## src/rtl/pc_sequencer.sv

```systemverilog
// pc_sequencer
//
// Program counter and instruction register sequencer with a RUN/HALT state
// machine. While running, the sequencer loads instructions into IR on the
// IL strobe, advances or jumps the PC as selected by PS, and counts the
// loaded instructions (saturating). An EOE request freezes everything in
// HALT until reset.
//
// Ports
//   clk         system clock, all updates on the rising edge
//   reset       synchronous active-high reset
//   PS[1:0]     PC select: 0 hold, 1 increment, 2 relative jump, 3 absolute jump
//   BC[1:0]     branch condition: 0 zero, 1 not-zero, 2 negative, 3 always
//   IL          instruction load strobe
//   EOE         end-of-execution request
//   zero, neg   ALU flags used by the branch condition
//   instrIn     instruction memory read data at address PC
//   absTarget   register-file value used for absolute jumps
//   PC          program counter / instruction memory address
//   IR          instruction register
//   opcode, Rd  IR[15:12] and IR[11:8]
//   pcLink      PC+1 (link value for JAL)
//   halted      high once end of execution has been accepted
//   instrCount  instructions loaded since reset, saturating at 16'hFFFF
module pc_sequencer (
  input  logic        clk,
  input  logic        reset,
  input  logic [1:0]  PS,
  input  logic [1:0]  BC,
  input  logic        IL,
  input  logic        EOE,
  input  logic        zero,
  input  logic        neg,
  input  logic [15:0] instrIn,
  input  logic [7:0]  absTarget,
  output logic [7:0]  PC,
  output logic [15:0] IR,
  output logic [3:0]  opcode,
  output logic [3:0]  Rd,
  output logic [7:0]  pcLink,
  output logic        halted,
  output logic [15:0] instrCount
);

  typedef enum logic {
    RUN  = 1'b0,
    HALT = 1'b1
  } state_t;

  state_t      state;
  state_t      stateNext;
  logic [7:0]  pcNext;
  logic [15:0] irNext;
  logic [15:0] countNext;
  logic        taken;

  // State register; reset wins over every other input, including in HALT.
  always_ff @(posedge clk) begin
    if (reset) begin
      state      <= RUN;
      PC         <= 8'h00;
      IR         <= 16'h0000;
      instrCount <= 16'h0000;
    end else begin
      state      <= stateNext;
      PC         <= pcNext;
      IR         <= irNext;
      instrCount <= countNext;
    end
  end

  // Branch condition evaluation from the current ALU flags.
  always_comb begin
    taken = 1'b0;
    unique case (BC)
      2'd0: taken = zero;
      2'd1: taken = ~zero;
      2'd2: taken = neg;
      2'd3: taken = 1'b1;
    endcase
  end

  // Next-state logic. The relative offset is the low byte of the IR already
  // held in the register, so a load on the same edge never affects the jump.
  // An 8-bit add of IR[7:0] is the same as adding its sign extension modulo 256.
  always_comb begin
    stateNext = state;
    pcNext    = PC;
    irNext    = IR;
    countNext = instrCount;
    if (state == RUN) begin
      if (EOE) begin
        stateNext = HALT;
      end else begin
        if (IL) begin
          irNext = instrIn;
          if (instrCount != 16'hFFFF) begin
            countNext = instrCount + 16'd1;
          end
        end
        unique case (PS)
          2'd0: pcNext = PC;
          2'd1: pcNext = PC + 8'd1;
          2'd2: pcNext = taken ? (PC + IR[7:0]) : (PC + 8'd1);
          2'd3: pcNext = absTarget;
        endcase
      end
    end
  end

  // Outputs derived only from registers, so no input reaches them combinationally.
  assign opcode = IR[15:12];
  assign Rd     = IR[11:8];
  assign pcLink = PC + 8'd1;
  assign halted = (state == HALT);

endmodule

```

## config.mk

```make
export PLATFORM = ihp-sg13g2
export DESIGN_NAME = pc_sequencer
export DESIGN_NICKNAME = d
export VERILOG_FILES = /design/src/rtl/pc_sequencer.sv
export SDC_FILE = /design/constraint.sdc
export NUM_CORES = 1
export LEC_CHECK = 0
export BUFFER_PORTS_ARGS = -buffer_cell sg13g2_buf_2
export CAP_MARGIN = 20
export CORE_MARGIN = 30
export CORE_UTILIZATION = 50
export DETAILED_ROUTE_END_ITERATION = 7
export MAX_ROUTING_LAYER = Metal4
export PLACE_DENSITY = 0.78
export SYNTH_ARGS = -nofsm -noshare
export SYNTH_HDL_FRONTEND = slang
export SYNTH_SLANG_ARGS = --single-unit
```

## constraint.sdc

```tcl
create_clock -name clk -period 1.63 [get_ports clk]
set_clock_uncertainty 0.1 [all_clocks]
set_input_delay 0.163 -clock clk [delete_from_list [all_inputs] [get_ports clk]]
set_output_delay 0.163 -clock clk [all_outputs]
set_load 0.02 [all_outputs]
```

## ihp-sg13g2_excerpts/config.mk

```make
# Excerpt of ihp-sg13g2/config.mk
# A value set with ?= is a default, which the design's own settings replace.
export DONT_USE_CELLS += \
sg13g2_lgcp_1 \
sg13g2_sighold \
sg13g2_slgcp_1 \
sg13g2_dfrbp_2
export IO_PLACER_V ?= Metal2
export IO_PLACER_H ?= Metal3
export CORE_MARGIN ?= 17.5
export PLACE_DENSITY ?= 0.65
export MIN_ROUTING_LAYER    ?= Metal2
export MAX_ROUTING_LAYER    ?= Metal5
```

## ihp-sg13g2_excerpts/tech.lef

```lef
# Excerpt of ihp-sg13g2/lef/sg13g2_tech.lef
LAYER Metal1
  TYPE ROUTING ;
  DIRECTION HORIZONTAL ;
  PITCH 0.42 ;
  WIDTH 0.16 ;
END Metal1
LAYER Metal2
  TYPE ROUTING ;
  DIRECTION VERTICAL ;
  PITCH 0.48 ;
  WIDTH 0.20 ;
END Metal2
LAYER Metal3
  TYPE ROUTING ;
  DIRECTION HORIZONTAL ;
  PITCH 0.42 ;
  WIDTH 0.20 ;
END Metal3
LAYER Metal4
  TYPE ROUTING ;
  DIRECTION VERTICAL ;
  PITCH 0.48 ;
  WIDTH 0.20 ;
END Metal4
LAYER Metal5
  TYPE ROUTING ;
  DIRECTION HORIZONTAL ;
  PITCH 0.42 ;
  WIDTH 0.20 ;
END Metal5
# Excerpt of ihp-sg13g2/lef/sg13g2_stdcell.lef
SITE CoreSite
  CLASS CORE ;
  SIZE 0.48 BY 3.78 ;
END CoreSite
```

## ihp-sg13g2_excerpts/setRC.tcl

```tcl
# Excerpt of ihp-sg13g2/setRC.tcl
# Resistance in kohm and capacitance in pF, per um of wire. Final timing uses extracted values instead.
set_layer_rc -layer Metal2 -resistance 2.53519E-03 -capacitance 1.69121E-04
set_layer_rc -layer Metal3 -resistance 1.54329E-03 -capacitance 1.82832E-04
set_layer_rc -layer Metal4 -resistance 6.31424E-04 -capacitance 1.66454E-04
set_layer_rc -layer Metal5 -resistance 6.84051E-04 -capacitance 8.57431E-05
set_wire_rc -signal -resistance 2.07259E-03 -capacitance 1.73072E-04
set_wire_rc -clock -resistance 2.48603E-03 -capacitance 1.44812E-04
```

## ihp-sg13g2_excerpts/cells.lib

```liberty
/* Parts of the Liberty data used for synthesis and timing (excerpt, values as in the source).
   Cells: for some kinds of gate, the type with the most total area after synthesis. It also covers
   part of the worst setup path after synthesis. Delay tables are given for some arcs of that path,
   cut to the rows and columns near its slews and loads. Of an arc's conditions, only those that set
   its delay on the path are kept. The other tables are samples, cut to their first index points.
   Other cells, attributes and tables are omitted. */
/* ihp-sg13g2/lib/sg13g2_stdcell_typ_1p20V_25C.lib */
library (sg13g2_stdcell_typ_1p20V_25C) {
  delay_model : table_lookup;
  capacitive_load_unit (1,pf);
  leakage_power_unit : "1pW";
  time_unit : "1ns";
  voltage_unit : "1V";
  nom_temperature : 25;
  nom_voltage : 1.2;
  operating_conditions (sg13g2_stdcell_typ_1p20V_25C) {
    process : 1;
    temperature : 25;
    voltage : 1.2;
  }
  power_lut_template (POWER_7x7ds1) {
    variable_1 : input_transition_time;
    variable_2 : total_output_net_capacitance;
  }
  lu_table_template (TIMING_DELAY_7x7ds1) {
    variable_1 : input_net_transition;
    variable_2 : total_output_net_capacitance;
  }
  power_lut_template (passive_POWER_7x1ds1) {
    variable_1 : input_transition_time;
  }
  cell (sg13g2_a21oi_1) {
    area : 9.072;
    cell_leakage_power : 114.477;
    pin (Y) {
      direction : "output";
      function : "!((A1*A2)+B1)";
    }
    pin (A1) {
      direction : "input";
      capacitance : 0.00301392;
    }
    pin (A2) {
      direction : "input";
      capacitance : 0.00304949;
    }
    pin (B1) {
      direction : "input";
      capacitance : 0.00287829;
    }
  }
  cell (sg13g2_a221oi_1) {
    area : 14.5152;
    pin (Y) {
      direction : "output";
      function : "!((A1*A2)+(B1*B2)+C1)";
      timing () {
        related_pin : "B2";
        timing_sense : negative_unate;
        timing_type : combinational;
        when : "(A1 * !A2 * B1 * !C1)";
        cell_fall (TIMING_DELAY_7x7ds1) {
          index_1 ("0.0966, 0.174, 0.3294");
          index_2 ("0.001, 0.0234");
          values ( \
            "0.0800068, 0.18212", \
            "0.100425, 0.214726", \
            "0.129374, 0.268733" \
          );
        }
      }
    }
    pin (A1) {
      direction : "input";
      capacitance : 0.00296655;
    }
    pin (A2) {
      direction : "input";
      capacitance : 0.00300247;
    }
    pin (B1) {
      direction : "input";
      capacitance : 0.00292453;
    }
    pin (B2) {
      direction : "input";
      capacitance : 0.00302059;
    }
    pin (C1) {
      direction : "input";
      capacitance : 0.0028559;
    }
  }
  cell (sg13g2_and4_1) {
    area : 14.5152;
    pin (X) {
      direction : "output";
      function : "(A*B*C*D)";
      timing () {
        related_pin : "D";
        timing_sense : positive_unate;
        timing_type : combinational;
        cell_rise (TIMING_DELAY_7x7ds1) {
          index_1 ("0.0186, 0.0966, 0.174");
          index_2 ("0.001, 0.0234, 0.039");
          values ( \
            "0.139669, 0.222515, 0.268042", \
            "0.167619, 0.250848, 0.296248", \
            "0.188147, 0.272422, 0.317811" \
          );
        }
      }
    }
    pin (A) {
      direction : "input";
      capacitance : 0.00236977;
    }
    pin (B) {
      direction : "input";
      capacitance : 0.00249579;
    }
    pin (C) {
      direction : "input";
      capacitance : 0.00249119;
    }
    pin (D) {
      direction : "input";
      capacitance : 0.00249915;
    }
  }
  cell (sg13g2_buf_16) {
    area : 45.36;
    pin (X) {
      direction : "output";
      function : "A";
      timing () {
        related_pin : "A";
        timing_sense : positive_unate;
        timing_type : combinational;
        cell_rise (TIMING_DELAY_7x7ds1) {
          index_1 ("0.0966, 0.174");
          index_2 ("0.001, 0.3744");
          values ( \
            "0.09361, 0.168776", \
            "0.118026, 0.195208" \
          );
        }
      }
    }
    pin (A) {
      direction : "input";
      capacitance : 0.0170499;
    }
  }
  cell (sg13g2_dfrbpq_1) {
    area : 48.9888;
    cell_leakage_power : 510.516;
    pin (Q) {
      direction : "output";
      function : "IQ";
      timing () {
        related_pin : "CLK";
        timing_sense : non_unate;
        timing_type : rising_edge;
        cell_rise (TIMING_DELAY_7x7ds1) {
          index_1 ("0.0186, 0.0966");
          index_2 ("0.001, 0.0234, 0.039");
          values ( \
            "0.156312, 0.221556, 0.264872", \
            "0.193883, 0.259702, 0.303134" \
          );
        }
      }
    }
    pin (CLK) {
      direction : "input";
      capacitance : 0.00276968;
      internal_power () {
        rise_power (passive_POWER_7x1ds1) {
          index_1 ("0.0186, 0.0966, 0.174");
          values ( \
            "0.0110468, 0.0106605, 0.0106869" \
          );
        }
      }
    }
    pin (D) {
      direction : "input";
      capacitance : 0.00141962;
    }
    pin (RESET_B) {
      direction : "input";
      capacitance : 0.00508666;
    }
    ff (IQ,IQN) {
      clear : "RESET_B'";
      clocked_on : "CLK";
      next_state : "D";
    }
  }
  cell (sg13g2_nand2_1) {
    area : 7.2576;
    cell_leakage_power : 81.2456;
    pin (Y) {
      direction : "output";
      function : "!(A*B)";
      internal_power () {
        related_pin : "B";
        rise_power (POWER_7x7ds1) {
          index_1 ("0.0186, 0.0966, 0.174");
          index_2 ("0.001, 0.0234, 0.039");
          values ( \
            "0.00191815, 0.00206323, 0.00203896", \
            "0.00176814, 0.00192937, 0.00193448", \
            "0.00188254, 0.00186873, 0.00190522" \
          );
        }
      }
    }
    pin (A) {
      direction : "input";
      capacitance : 0.00288593;
    }
    pin (B) {
      direction : "input";
      capacitance : 0.00297812;
    }
  }
  cell (sg13g2_nand4_1) {
    area : 10.8864;
    pin (Y) {
      direction : "output";
      function : "!(A*B*C*D)";
      timing () {
        related_pin : "B";
        timing_sense : negative_unate;
        timing_type : combinational;
        cell_fall (TIMING_DELAY_7x7ds1) {
          index_1 ("0.0186, 0.0966");
          index_2 ("0.001, 0.0234");
          values ( \
            "0.0712232, 0.249198", \
            "0.0971045, 0.281225" \
          );
        }
      }
    }
    pin (A) {
      direction : "input";
      capacitance : 0.00287103;
    }
    pin (B) {
      direction : "input";
      capacitance : 0.00301034;
    }
    pin (C) {
      direction : "input";
      capacitance : 0.00302907;
    }
    pin (D) {
      direction : "input";
      capacitance : 0.00299934;
    }
  }
  cell (sg13g2_o21ai_1) {
    area : 9.072;
    pin (Y) {
      direction : "output";
      function : "!((A1+A2)*B1)";
      timing () {
        related_pin : "A2";
        timing_sense : negative_unate;
        timing_type : combinational;
        cell_rise (TIMING_DELAY_7x7ds1) {
          index_1 ("0.0186, 0.0966, 0.174, 0.3294");
          index_2 ("0.001, 0.0234, 0.039");
          values ( \
            "0.0584838, 0.216364, 0.323736", \
            "0.0878974, 0.251992, 0.359716", \
            "0.108542, 0.286795, 0.394957", \
            "0.138326, 0.351492, 0.466028" \
          );
        }
      }
    }
    pin (A1) {
      direction : "input";
      capacitance : 0.00337155;
    }
    pin (A2) {
      direction : "input";
      capacitance : 0.0033406;
    }
    pin (B1) {
      direction : "input";
      capacitance : 0.00320963;
    }
  }
  cell (sg13g2_xnor2_1) {
    area : 14.5152;
    pin (Y) {
      direction : "output";
      function : "!(A^B)";
      timing () {
        related_pin : "B";
        timing_sense : non_unate;
        timing_type : combinational;
        cell_fall (TIMING_DELAY_7x7ds1) {
          index_1 ("0.0186, 0.0966");
          index_2 ("0.001, 0.0234");
          values ( \
            "0.0417193, 0.137047", \
            "0.0675306, 0.173567" \
          );
        }
      }
    }
    pin (A) {
      direction : "input";
      capacitance : 0.00562179;
    }
    pin (B) {
      direction : "input";
      capacitance : 0.00508831;
    }
  }
}
```

Word level (Yosys, flattened, before mapping)
Index checks and enable logic that the tools add are counted.
{ "totals": {"input_bits": 34, "register_bits": 41} }
{ "op_classes": {"n_reduce_logical": 5, "eq_ne": 7, "bitwise_logic": 4, "n_mux": 5, "addsub": 3} }
{ "ops": {"columns": ["cell", "n"], "rows": [
  ["$pmux W8 S3", 1],
  ["$add A16 B1 Y16 const B", 1],
  ["$ne A16 B16 Y1 const B", 1],
  ["$add A8 B1 Y8 const B", 1],
  ["$add A8 B8 Y8", 1],
  ["$eq A2 B2 Y1 const B", 4],
  ["$mux W8", 1],
  ["$reduce_and A3 Y1", 2],
  ["$eq A2 B1 Y1 const B", 2],
  ["$logic_not A2 Y1", 2],
  ["$not A1 Y1", 4],
  ["$pmux W1 S4", 1],
  ["$reduce_and A4 Y1", 1],
  ["$mux W1", 2]
]} }

Depth between registers and ports, before layout
{ "depth": {"depth_word": 4, "mapped_depth": 8, "mapped_depth_nobuf": 7} }

Worst setup path after synthesis
No wires, ideal clock.
{ "synth_timing": {"path_kind": "register -> register", "from": "reg PC[1]", "to": "reg PC[7]", "slack_ns": 0.060, "required_time_ns": 1.392, "synth_period_minus_slack_ns": 1.570, "arrival_time_ns": 1.332, "setup_ns": 0.138, "stages_incl_launch_ff": 9, "cell_sequence": "dfrbpq_1 buf_16 and4_1 and4_1 xnor2_1 o21ai_1 nand4_1 a221oi_1 a221oi_1"} }
{ "synth_via": {"elab_chain_len": 3} }
{ "synth_rtl": {"columns": ["element", "line", "rtl"], "rows": [
  ["from (decl)", "36", "output logic [7:0] PC,"],
  ["from (signal assigned)", "66", "PC <= pcNext;"],
  ["$add A8 B1 Y8 *", null, null],
  ["via pcLink[7]", "40", "output logic [7:0] pcLink,"],
  ["$mux W8", "104", "2'd2: pcNext = taken ? (PC + IR[7:0]) : (PC + 8'd1);"],
  ["$pmux W8 S3 *", "101", "unique case (PS)"]
]} }
Mark *: on every way through the listed nets, which the timed path passes. The rest lies on a longest branch.
A chain may end at the register's enable or synchronous reset.

Worst setup path after layout
{ "layout_timing": {"from": "reg PC[3]", "to": "reg PC[7]"} }
{ "layout_via": {"elab_chain_len": 3} }
{ "layout_rtl": {"columns": ["element", "line"], "rows": [
  ["$add A8 B1 Y8 / $add A8 B8 Y8 (equally long branches)", "103, 104"],
  ["$mux W8", "104"],
  ["$pmux W8 S3 *", "101"]
]} }
Mark *: on every way between the ends. The rest lies on a longest branch, timed or not.

Use of the excerpt's cells after synthesis
{ "synth_cell_usage": {"columns": ["cell_type", "n", "area_um2"], "rows": [
  ["dfrbpq_1", 41, 2008.5],
  ["nand2_1", 56, 406.4],
  ["a21oi_1", 31, 281.2],
  ["xnor2_1", 19, 275.8],
  ["o21ai_1", 24, 217.7],
  ["a221oi_1", 10, 145.2],
  ["buf_16", 1, 45.4],
  ["and4_1", 3, 43.5],
  ["nand4_1", 3, 32.7],
  ["other types (21)", 154, 1445.8],
  ["all cells", 342, 4902.3]
]} }

Cell delays on the worst setup path before layout
No wires, ideal clock.
{ "synth_launch": {"path_kind": "register -> register", "launch_clock_arrival_ns": 0.0000} }
{ "synth_arcs": {"columns": ["cell_type", "arc", "edges", "input_slew_ns", "fanout", "load_cap_pF", "cell_delay_ns"], "rows": [
  ["dfrbpq_1", "CLK -> Q", "rise -> rise", 0.0000, 2, 0.0373, 0.2511],
  ["buf_16", "A -> X", "rise -> rise", 0.1589, 10, 0.0313, 0.1195],
  ["and4_1", "A -> X", "rise -> rise", 0.0285, 4, 0.0133, 0.1633],
  ["and4_1", "D -> X", "rise -> rise", 0.0797, 4, 0.0153, 0.2145],
  ["xnor2_1", "B -> Y", "rise -> fall", 0.0865, 2, 0.0232, 0.1677],
  ["o21ai_1", "A2 -> Y", "fall -> rise", 0.1531, 1, 0.0031, 0.1194],
  ["nand4_1", "B -> Y", "rise -> fall", 0.0881, 1, 0.0028, 0.1088],
  ["a221oi_1", "C1 -> Y", "fall -> rise", 0.0867, 1, 0.0031, 0.1015],
  ["a221oi_1", "B2 -> Y", "rise -> fall", 0.1128, 1, 0.0014, 0.0863]
]} }
{ "synth_path_end": {"arrival_time_ns": 1.3320, "required_time_ns": 1.3916, "slack_ns": 0.0596} }

==> metrics <==
status=complete, no violations; largest family of logic cells by synthesized area=simple AND/OR/NAND/NOR gates; Die Y=159 µm; Clk Latency, worst-skew pair=230 ps; post-route ant nets=0; Die ar.=25,300 µm²; final WL=12.2 mm; Clock H-tree levels=3; CP delay by family, top=simple AND/OR/NAND/NOR gates; CP cell instances=and4_2, and4_1, xnor2_1, o21ai_1, nand4_1, a221oi_1, a221oi_1; final hold vios=0; sequential area share after synthesis=41.0%; XOR/XNOR share of the synthesized area=9.47%; Vias=2,792; residual DRC count=0; Yosys cell types=30; Fmax achieved=623 MHz; FF-to-FF path depth=7; final period utilization=98.5%; area delta synth->final=29.5%; Routability Congestion=0.690; PD cells=349 nW/µm²; Max Transition Viols Final=0; reg-to-reg startpoint=PC[3]; cell count after synthesis=342; Hold Crit Class=input port to flop; CTS buffer count=9; most used cell, CP=a221oi_1; Levels on crit path=7; IO Pins=91; number of port buffers=90; total track usage=8.91%; final net count=534; launch point of the critical path=PC[3]; HP Start=instrIn[0]; worst slack at placement=57.4 ps; Via-to-Cell Ratio=5.53; max incr delay on CP=270 ps; Synth Area per Inst=14.3 µm²; Data arrival, critical path=1600 ps; CTS max path bufs=2; Total Power=2.22 mW; Worst Setup Slack, final=24.8 ps; initial DRC count=210; cell area after synthesis=4900 µm²; max cap viols=0; starting density of the core=50.7%; drt first pass iters=4; WL per Instance=24.2 µm; Compound-Gate Fraction of Synth Area=15.2%; Crit. End Element=flop; crit start category=flop; initial antenna violation count=0; Clk Tree Root Cell=buf_4; # fillers=526; Clock transition at path regs=50 ps; P_leak=237 nW; Buf/Inv on CP=0; CORE AREA=9670 µm²; vias in the first global route=2,783; first-pass GRT wire length=18.6 mm; Slew HR=87.0%; FP Rows=26; Warnings, synthesis=1; #FFs+latches synth=41; Die W=159 µm; CTS tree=done; fraction of layout cells with a size suffix above 1=20.4%; slowest CP cell=dfrbpq_1; total grt overflow=0; largest net degree at the start of global routing=9; Peak VDD IR=0.00744 V; mux contribution to synthesized area=1.85%; CTS Sinks=41; Setup CP Type=flop to flop; Worst-Margin Slew=326 ps; fin crit period=1610 ps; max-fanout violation count=0; hpwl dp=10.0 mm; number of diodes=0; Worst EP required=1620 ps; simple-gate share of the synthesized area=26.1%; Final Hold Slack=7.47 ps; Worst Path Max Fanout=7; top_reg_cell synth=dfrbpq_1; n_taps=0; Worst Hold Depth=3; setup violators final=0
==> per-layer routing <==
| layer | global-route usage, % | wire length, µm | vias to the layer above |
|---|---|---|---|
| Metal1 | - | - | 1468 |
| Metal2 | 16.2 | 6480 | 1270 |
| Metal3 | 10.2 | 5490 | 54 |
| Metal4 | 0.0175 | 261 | 0 |
| Metal5 | - | 0 | - |
==> Yosys cell counts, types with 3 or more instances <==
cell type,count,area (µm²)
nand2_1,56,406
dfrbpq_1,41,2010
nor2_1,38,276
a21oi_1,31,281
o21ai_1,24,218
buf_1,22,160
xnor2_1,19,276
xor2_1,13,189
nor3_1,12,109
inv_1,11,59.9
a221oi_1,10,145
a22oi_1,6,65.1
and2_1,6,54.4
nand3_1,6,54.4
or2_1,6,54.4
mux2_1,5,90.7
nor2b_1,5,45.4
and3_1,4,50.8
nand2b_1,4,36.3
nor4_1,4,43.5
a21o_1,3,38.1
and4_1,3,43.5
nand3b_1,3,38.1
nand4_1,3,32.7
==> metrics by stage <==
step | cell area (µm²) | std cells | util (%) | TNS, ps
floorplan | 5190 | 382 | - | 0
global placement | 5990 | 478 | 62.0 | 0
detailed placement | 5990 | 478 | 62.0 | 0
CTS | 6340 | 505 | 65.6 | 0
global route | 6350 | 505 | 65.6 | -10.4
finish | 6350 | 505 | 65.6 | 0
==> kinds of logic (layout without fill, tap and decap cells) <==
group,Yosys count,count (layout)
and+or+nand+nor,152,152
AOI/OAI and AO/OA,74,74
DFF,41,41
buffers and inverters,37,160
xor gates and xnor gates,32,32
muxes,5,5
other,1,41
==> final cells by class <==
class | count | area [µm²] | area share [%]
inverter | 11 | 59.9 | 0.943
sequential | 41 | 2010 | 31.7
clock inverter | 7 | 38.1 | 0.600
timing repair buffer | 133 | 1230 | 19.4
multi-input combinational | 263 | 2580 | 40.7
tie | 41 | 298 | 4.69
clock buffer | 9 | 131 | 2.06
==> worst paths after layout <==
check,endpoint,slack (ps)
min,IR[0],7
min reg2reg,IR[13],220
max,PC[7],20
max reg2reg,PC[7],20
==> flip-flops by register name, summed over array words and instances (netlist names) <==
register,flops
IR,16
PC,8
halted,1
instrCount,16
==> worst register-to-register path, delay by kind of cell (launching register included) <==
family | cells | stage delay (ps)
AND/OR/NAND/NOR | 3 | 630
AO/OA/AOI/OAI | 3 | 360
flip-flops | 1 | 270
XOR/XNOR | 1 | 110
==> where the power goes <==
group          switching [mW]  internal (mW)
logic                   0.188          0.139
registers              0.0272           1.40
clock network           0.247          0.216
==> cells in the final DEF (no fill, tap or decap), drive strengths merged, types with 13 or more instances in the layout <==
cell type / n
buf: 131
nand2: 56
tiehi: 41
dfrbpq: 41
nor2: 39
a21oi: 31
o21ai: 24
xnor2: 19
inv: 18
xor2: 13
==> repair_timing <==
action                     4_1_cts  5_1_grt
setup endpoints to repair        0        1
setup buffers                    0        0
gates resized for setup          0        2
hold endpoints to repair        11        0
hold buffers                    11        0
Power figures use the tool's default switching activity.
